File: src/rtl/vga_timing_gen_if.sv
// Raster timing bus from vga_timing_gen to the playfield draw stages.
// The master drives every signal; draw stages attach through the slave modport.
interface vga_timing_gen_if;
    logic        pix_ce;
    logic [9:0]  counter_x;
    logic [9:0]  counter_y;
    logic        hsync;
    logic        vsync;
    logic        active;
    logic        line_start;
    logic        frame_start;
    logic [24:0] clks;
    logic [15:0] frame_count;

    modport master (
        output pix_ce, counter_x, counter_y, hsync, vsync, active,
               line_start, frame_start, clks, frame_count
    );

    modport slave (
        input  pix_ce, counter_x, counter_y, hsync, vsync, active,
               line_start, frame_start, clks, frame_count
    );
endinterface

File: src/rtl/vga_timing_gen.sv
// Pixel-rate prescaler plus horizontal/vertical raster counters for 640x480@60.
// Sync, active and strobes are registered from the next counter values so they line up with x/y.
module vga_timing_gen #(
    parameter int unsigned H_ACTIVE = 640,
    parameter int unsigned H_FP     = 16,
    parameter int unsigned H_SYNC   = 96,
    parameter int unsigned H_BP     = 48,
    parameter int unsigned V_ACTIVE = 480,
    parameter int unsigned V_FP     = 10,
    parameter int unsigned V_SYNC   = 2,
    parameter int unsigned V_BP     = 33,
    parameter int unsigned PIX_DIV  = 2,
    parameter int unsigned HS_POL   = 0,
    parameter int unsigned VS_POL   = 0
) (
    input  logic              clk,
    input  logic              reset,
    vga_timing_gen_if.master  vga
);
    localparam int unsigned H_TOTAL  = H_ACTIVE + H_FP + H_SYNC + H_BP;
    localparam int unsigned V_TOTAL  = V_ACTIVE + V_FP + V_SYNC + V_BP;
    localparam int unsigned HS_START = H_ACTIVE + H_FP;
    localparam int unsigned HS_END   = HS_START + H_SYNC;
    localparam int unsigned VS_START = V_ACTIVE + V_FP;
    localparam int unsigned VS_END   = VS_START + V_SYNC;
    localparam int unsigned X_W      = 10;
    localparam int unsigned Y_W      = 10;
    localparam int unsigned CLKS_W   = 25;
    localparam int unsigned FC_W     = 16;
    localparam int unsigned DIV_W    = (PIX_DIV > 1) ? $clog2(PIX_DIV) : 1;
    localparam logic        HS_ON    = 1'(HS_POL);
    localparam logic        VS_ON    = 1'(VS_POL);

    logic [DIV_W-1:0]  div_q;
    logic [DIV_W-1:0]  div_nxt_c;
    logic              pix_ce_q;
    logic [X_W-1:0]    x_q;
    logic [Y_W-1:0]    y_q;
    logic [X_W-1:0]    x_nxt_c;
    logic [Y_W-1:0]    y_nxt_c;
    logic              x_wrap_c;
    logic              y_wrap_c;
    logic              hs_c;
    logic              vs_c;
    logic              act_c;
    logic              hsync_q;
    logic              vsync_q;
    logic              active_q;
    logic              line_start_q;
    logic              frame_start_q;
    logic [CLKS_W-1:0] clks_q;
    logic [FC_W-1:0]   fc_q;

    // Next raster position and the sync/active levels that belong to it
    always_comb begin
        div_nxt_c = (div_q == DIV_W'(PIX_DIV - 1)) ? '0 : div_q + DIV_W'(1);
        x_wrap_c  = (x_q == X_W'(H_TOTAL - 1));
        y_wrap_c  = (y_q == Y_W'(V_TOTAL - 1));
        x_nxt_c   = x_wrap_c ? '0 : x_q + X_W'(1);
        y_nxt_c   = y_q;
        if (x_wrap_c) begin
            y_nxt_c = y_wrap_c ? '0 : y_q + Y_W'(1);
        end
        hs_c  = ((x_nxt_c >= X_W'(HS_START)) && (x_nxt_c < X_W'(HS_END))) ? HS_ON : ~HS_ON;
        vs_c  = ((y_nxt_c >= Y_W'(VS_START)) && (y_nxt_c < Y_W'(VS_END))) ? VS_ON : ~VS_ON;
        act_c = (x_nxt_c < X_W'(H_ACTIVE)) && (y_nxt_c < Y_W'(V_ACTIVE));
    end

    always_ff @(posedge clk or posedge reset) begin
        if (reset) begin
            div_q         <= '0;
            pix_ce_q      <= 1'b0;
            x_q           <= '0;
            y_q           <= '0;
            hsync_q       <= ~HS_ON;
            vsync_q       <= ~VS_ON;
            active_q      <= 1'b0;
            line_start_q  <= 1'b0;
            frame_start_q <= 1'b0;
            clks_q        <= '0;
            fc_q          <= '0;
        end else begin
            clks_q        <= clks_q + CLKS_W'(1);
            div_q         <= div_nxt_c;
            // pix_ce is high in the cycle where div sits at PIX_DIV-1
            pix_ce_q      <= (div_nxt_c == DIV_W'(PIX_DIV - 1));
            line_start_q  <= 1'b0;
            frame_start_q <= 1'b0;
            if (pix_ce_q) begin
                x_q           <= x_nxt_c;
                y_q           <= y_nxt_c;
                hsync_q       <= hs_c;
                vsync_q       <= vs_c;
                active_q      <= act_c;
                line_start_q  <= x_wrap_c;
                frame_start_q <= x_wrap_c && y_wrap_c;
                if (x_wrap_c && y_wrap_c) begin
                    fc_q <= fc_q + FC_W'(1);
                end
            end
        end
    end

    assign vga.pix_ce      = pix_ce_q;
    assign vga.counter_x   = x_q;
    assign vga.counter_y   = y_q;
    assign vga.hsync       = hsync_q;
    assign vga.vsync       = vsync_q;
    assign vga.active      = active_q;
    assign vga.line_start  = line_start_q;
    assign vga.frame_start = frame_start_q;
    assign vga.clks        = clks_q;
    assign vga.frame_count = fc_q;
endmodule

File: src/flat_wrapper.sv
// flat-port wrapper written by rule: the top's interface ports become plain ports
module vga_timing_gen_flat 
#(
    parameter int unsigned H_ACTIVE = 640,
    parameter int unsigned H_FP     = 16,
    parameter int unsigned H_SYNC   = 96,
    parameter int unsigned H_BP     = 48,
    parameter int unsigned V_ACTIVE = 480,
    parameter int unsigned V_FP     = 10,
    parameter int unsigned V_SYNC   = 2,
    parameter int unsigned V_BP     = 33,
    parameter int unsigned PIX_DIV  = 2,
    parameter int unsigned HS_POL   = 0,
    parameter int unsigned VS_POL   = 0
)
  (clk, reset, vga_pix_ce, vga_counter_x, vga_counter_y, vga_hsync, vga_vsync, vga_active, vga_line_start, vga_frame_start, vga_clks, vga_frame_count);
  vga_timing_gen_if vga_i ();
  input  logic clk;
  input  logic reset;
  output wire logic [$bits(vga_i.pix_ce)-1:0] vga_pix_ce;
  output wire logic [$bits(vga_i.counter_x)-1:0] vga_counter_x;
  output wire logic [$bits(vga_i.counter_y)-1:0] vga_counter_y;
  output wire logic [$bits(vga_i.hsync)-1:0] vga_hsync;
  output wire logic [$bits(vga_i.vsync)-1:0] vga_vsync;
  output wire logic [$bits(vga_i.active)-1:0] vga_active;
  output wire logic [$bits(vga_i.line_start)-1:0] vga_line_start;
  output wire logic [$bits(vga_i.frame_start)-1:0] vga_frame_start;
  output wire logic [$bits(vga_i.clks)-1:0] vga_clks;
  output wire logic [$bits(vga_i.frame_count)-1:0] vga_frame_count;
  assign vga_pix_ce = vga_i.pix_ce;
  assign vga_counter_x = vga_i.counter_x;
  assign vga_counter_y = vga_i.counter_y;
  assign vga_hsync = vga_i.hsync;
  assign vga_vsync = vga_i.vsync;
  assign vga_active = vga_i.active;
  assign vga_line_start = vga_i.line_start;
  assign vga_frame_start = vga_i.frame_start;
  assign vga_clks = vga_i.clks;
  assign vga_frame_count = vga_i.frame_count;
  vga_timing_gen #(.H_ACTIVE(H_ACTIVE), .H_FP(H_FP), .H_SYNC(H_SYNC), .H_BP(H_BP), .V_ACTIVE(V_ACTIVE), .V_FP(V_FP), .V_SYNC(V_SYNC), .V_BP(V_BP), .PIX_DIV(PIX_DIV), .HS_POL(HS_POL), .VS_POL(VS_POL)) u_core (.clk(clk), .reset(reset), .vga(vga_i));
endmodule
File: config.mk
export PLATFORM = asap7
export DESIGN_NAME = vga_timing_gen_flat
export DESIGN_NICKNAME = d
export VERILOG_FILES = /design/src/rtl/vga_timing_gen_if.sv /design/src/rtl/vga_timing_gen.sv /design/src/flat_wrapper.sv
export SDC_FILE = /design/constraint.sdc
export NUM_CORES = 1
export LEC_CHECK = 0
export BUFFER_PORTS_ARGS = -buffer_cell BUFx3_ASAP7_75t_R
export CORE_ASPECT_RATIO = 0.9
export CORE_MARGIN = 0.5
export CORE_UTILIZATION = 60
export CORNER = TC
export DETAILED_ROUTE_END_ITERATION = 8
export GPL_ROUTABILITY_DRIVEN = 0
export PLACE_DENSITY = 0.86
export SETUP_SLACK_MARGIN = 2.0
export SYNTH_ARGS = -nofsm -noshare
export SYNTH_HDL_FRONTEND = slang
export SYNTH_SLANG_ARGS = --single-unit
File: constraint.sdc
# times in ps, capacitances in fF
create_clock -name clk -period 620 [get_ports clk]
set_input_delay 31 -clock clk [delete_from_list [all_inputs] [get_ports clk]]
set_output_delay 31 -clock clk [all_outputs]
set_load 1 [all_outputs]
# Yosys cells after proc, flatten, opt, wreduce, memory -nomap -nowiden
# Cells that the tools add are included.
# totals
reg_bits	67
in_bits	2
out_inout_bits	67
elab_cells	36
# op_classes
n_addsub	5
order_cmp	6
eq_ne	2
muxes	8
n_reduce_logical	5
# op_table
operator	count
10-bit two-way mux	3
25-bit by 1-bit adder with 25-bit output (second input constant)	1
10-bit by 1-bit adder with 10-bit output (second input constant)	2
10-bit equality test (second input constant)	2
10-bit less-than comparator (second input constant)	2
10-bit by 9-bit less-than comparator with 1-bit output (second input constant)	2
16-bit by 1-bit adder with 16-bit output (second input constant)	1
10-bit greater-or-equal comparator (second input constant)	1
10-bit by 9-bit greater-or-equal comparator with 1-bit output (second input constant)	1
1-bit two-way mux	5
1-bit logical AND	4
2-bit AND reduction	1
1-bit adder (second input constant)	1

# Logic depth before layout (Yosys ltp)
# logic_depth
depth_word	6
mapped_depth	6
depth_no_buf	5

# Least setup slack after synthesis
# OpenSTA, ideal clock, no wires.
# synth_path
path_type	reg-to-reg
startpoint	register u_core.clks_q[0] (netlist: u_core.vga.clks[0])
endpoint	register u_core.clks_q[21] (netlist: u_core.vga.clks[21])
setup_time_ps	25.2
t_arrival_ps	304.2
required_ps	594.8
slack_ps	290.6
path_stages_with_launch	7
n_path_buf	1
synth_period_minus_slack_ps	329.4
path_cell_list	DFFASRHQNx1 > OR4x2 > OR3x2 > OR5x1 > BUFx6f > OR4x1 > XNOR2x1
# synth_between
elab_chain_cells	1
# synth_rtl
item	line	text
start, declared	vga_timing_gen.sv:51	logic [CLKS_W-1:0] clks_q;
start signal, assigned	vga_timing_gen.sv:83	clks_q <= clks_q + CLKS_W'(1);
25-bit by 1-bit adder with 25-bit output	vga_timing_gen.sv:83	
# No other way between the ends.
# A chain may end at the register's enable or synchronous reset.

==> flow_metrics.py <==
metrics = {
    "detailed_routing": {
        "viasPerCell": 6.40,
        "antenna_left": 0,
        "vias": 3403,
        "drt_pre_antenna_iters": 3,
        "drc_errors": 0,
        "first_iter_violations": 81,
        "wl_per_cell_um": 1.63,
        "wirelength_um": 865,
    },
    "floorplanning": {
        "std_cell_rows": 31,
        "core_um2": 80.0,
        "ios": 69,
        "initial_utilization_pct": 62.3,
        "die_x_um": 10.6,
        "die_h_um": 9.64,
        "dieArea_um2": 102,
    },
    "global_route": {
        "track_usage_pct": 11.0,
        "grt.overflow.total": 0,
        "grtUsagem2_pct": 26.1,
        "grt_pass1_wl_um": 1410,
        "m4_usage_pct": 2.72,
        "grt_start_max_net_pins": 39,
        "grt_pass1_vias": 3137,
        "top_usage_layer": "M2",
        "use_m3_pct": 21.3,
    },
    "logic_synthesis": {
        "syn_area_um2": 49.8,
        "synth_area_per_cell_um2": 0.154,
        "async_flop_share_pct": 100,
        "yosys.cell_types.count": 30,
        "seq_area_frac_synth_pct": 51.0,
        "synth_ff_type": "DFFASRHQNx1",
        "yosysWarnings": 1,
        "synthCells": 324,
        "ys_ff_latch": 67,
    },
    "final_layout": {
        "final_common_cell": "INVx1",
        "drive_gt1_share_pct": 32.6,
        "seq_area_um2": 25.4,
        "fin_util_pct": 77.0,
        "multi_input_area_um2": 20.6,
        "finalNonFillerCells": 532,
        "stdcell_area_um2": 61.6,
        "area_delta_synth_final_pct": 23.7,
        "nets": 467,
        "antennaDiodeCount": 0,
        "layout_common_cells": "73 x INVx1, 69 x BUFx3, 67 x DFFASRHQNx1, 67 x TIEHIx1, 31 x XNOR2x2",
        "fillers": 436,
    },
    "clocking": {
        "cts_max_level": 3,
        "cts_root_buffer": "BUFx2",
        "ctsLongestPathBuffers": 2,
        "ctsResizeCount": 0,
        "path_clk_slew_ps": 34,
        "cts_tree": "built",
        "clock_latency_ps": 63,
        "cts-buffers-inserted": 9,
        "cts_setup_buffers": 0,
        "cts_sinks": 67,
    },
    "critical_path": {
        "reg2reg_slack_ps": 250,
        "crit_required_ps": 666,
        "cp_top_family": "simple AND/OR/NAND/NOR gates",
        "worstRegToRegCells": 5,
        "startpoint_type": "flop",
        "cp_slowest_stage_delay_ps": 128,
        "cp.arrival_ps": 416,
        "critPathBufInv": 0,
        "cp_max_fo": 21,
        "cp-end-kind": "flop",
        "crit_type": "reg -> reg",
        "worstPathCellList": "OR4x1 > NOR2x1 > AND5x2 > AND5x1 > XNOR2x2",
        "rr_startpoint": "u_core.div_q",
        "r2r_end": "u_core.vga.frame_count[15]",
        "crit_path_top_delay_cell": "DFFASRHQNx1",
    },
    "outcome": {
        "status": "finished clean",
    },
    "power": {
        "p_sw_share_pct": 31.5,
        "power_density_nw_per_um2": 2600,
        "intPower_uw": 110,
        "power_frac_seq_pct": 46.0,
        "switchingPower_uw": 50.5,
        "pwr-share-comb_pct": 3.7,
        "irDropWorstVdd_v": 0.000906,
        "cellLeakagePower_nw": 53.2,
        "pwr-share-clk_pct": 50.3,
    },
    "place": {
        "io_buffer_count": 68,
        "dp_cells": 515,
        "hpwl_um": 651,
        "place_area_um2": 60.0,
    },
    "sta": {
        "min_period_ps": 370,
        "fin_skew_ps": 6.33,
        "final_hold_viol_count": 0,
        "slew_headroom_pct": 47.0,
        "slew_viol_final": 0,
        "fin_setup_tns_ps": 0,
        "rsz0062_at_grt": "false",
        "fin_crit_sh_pct": 59.7,
        "fmax_mhz": 2700,
        "worst_pin_slew_ps": 170,
        "setup_viol": 0,
    },
    "job": {
        "maxCapViolCount": 0,
    },
    "worst_hold_path": {
        "min_path_type": "in -> async",
    },
}
==> power by group through the flow <==
stage / sequential [mW] / combinational (mW) / clock, mW
after floorplan: 0.0765 / 0.00487 / 0
after global placement: 0.0765 / 0.00560 / 0
after detailed placement: 0.0765 / 0.00564 / 0
after CTS: 0.0737 / 0.00575 / 0.0817
after global routing: 0.0736 / 0.00651 / 0.0855
final: 0.0737 / 0.00591 / 0.0806
==> worst max-delay path by stage <==
stage | startpoint | endpoint | slack, ps | cells after the start
4_1_cts | u_core.div_q | u_core.vga.frame_count[15] | 252 | 5
6_report | u_core.div_q | u_core.vga.frame_count[15] | 250 | 5
2_1_floorplan | u_core.vga.clks[0] | u_core.vga.clks[21] | 291 | 6
3_3_place_gp | u_core.div_q | u_core.vga.frame_count[15] | 264 | 5
5_1_grt | u_core.div_q | u_core.vga.frame_count[15] | 243 | 5
3_5_place_dp | u_core.div_q | u_core.vga.frame_count[15] | 259 | 5
==> final cells by class <==
type	count	share of cell area, %
Inverter	74	5.28
Sequential cell	67	41.2
Tie cell	67	4.76
Clock inverter	3	0.379
Tap cell	62	2.93
Multi-Input combinational cell	176	33.4
Clock buffer	13	2.08
Timing Repair Buffer	70	9.92
==> flip-flops by register name, summed over array words and instances (netlist names), 10 cells and up <==
name                    count
u_core.vga.clks            25
u_core.vga.frame_count     16
u_core.vga.counter_x       10
u_core.vga.counter_y       10
==> cells by family (layout without fill, tap and decap cells) <==
family	Yosys count	after routing	synth area share, %
compound gates	33	33	7.79
other cells	1	67	0.0878
xor+xnor	39	39	12.7
buf+inv	80	160	7.58
simple gates	104	104	20.8
flops	67	67	51.0
==> Yosys cell counts (3+ instances only) <==
cell type / number / area share (%)
AND2x2: 14 / 2.5
AND3x1: 6 / 1.1
AND4x1: 7 / 1.4
AO21x1: 5 / 0.88
AO32x1: 3 / 0.70
AOI21x1: 7 / 1.6
BUFx2: 3 / 0.44
DFFASRHQNx1: 67 / 51
INVx1: 74 / 6.5
NAND2x1: 4 / 0.70
NOR2x1: 9 / 1.6
OAI21x1: 12 / 2.8
OR2x2: 8 / 1.4
OR3x1: 19 / 3.3
OR4x1: 23 / 4.7
OR5x1: 5 / 1.2
XNOR2x1: 6 / 2.1
XNOR2x2: 31 / 10
==> per-stage QoR <==
stage          power (mW)  setup WS [ps]  hold slack (ps)
6_report            0.160            250             7.08
5_1_grt             0.166            243             5.33
2_1_floorplan      0.0814            291             46.7
3_3_place_gp       0.0821            264             55.0
3_5_place_dp       0.0821            259             57.0
4_1_cts             0.161            252             4.99
==> tightest hold or removal path, cell delays in order <==
cell and delay (ps):
BUFx2 15, BUFx3 17, INVx2 48
==> timing repair <==
item | 4_1_cts | 5_1_grt
hold endpoints to repair | 28 | 0
setup endpoints to repair | 0 | 0
hold buffers | 1 | 0
==> routing by layer <==
layer | share of wire [%] | vias up | wire, um
M1 | - | 1263 | -
M4 | 11 | 49 | 93
M6 | 0 | 0 | 0
M3 | 49 | 236 | 426
M7 | 0 | - | 0
M2 | 36 | 1855 | 310
M5 | 3.9 | 0 | 34
(Power assumes the default switching activity.)
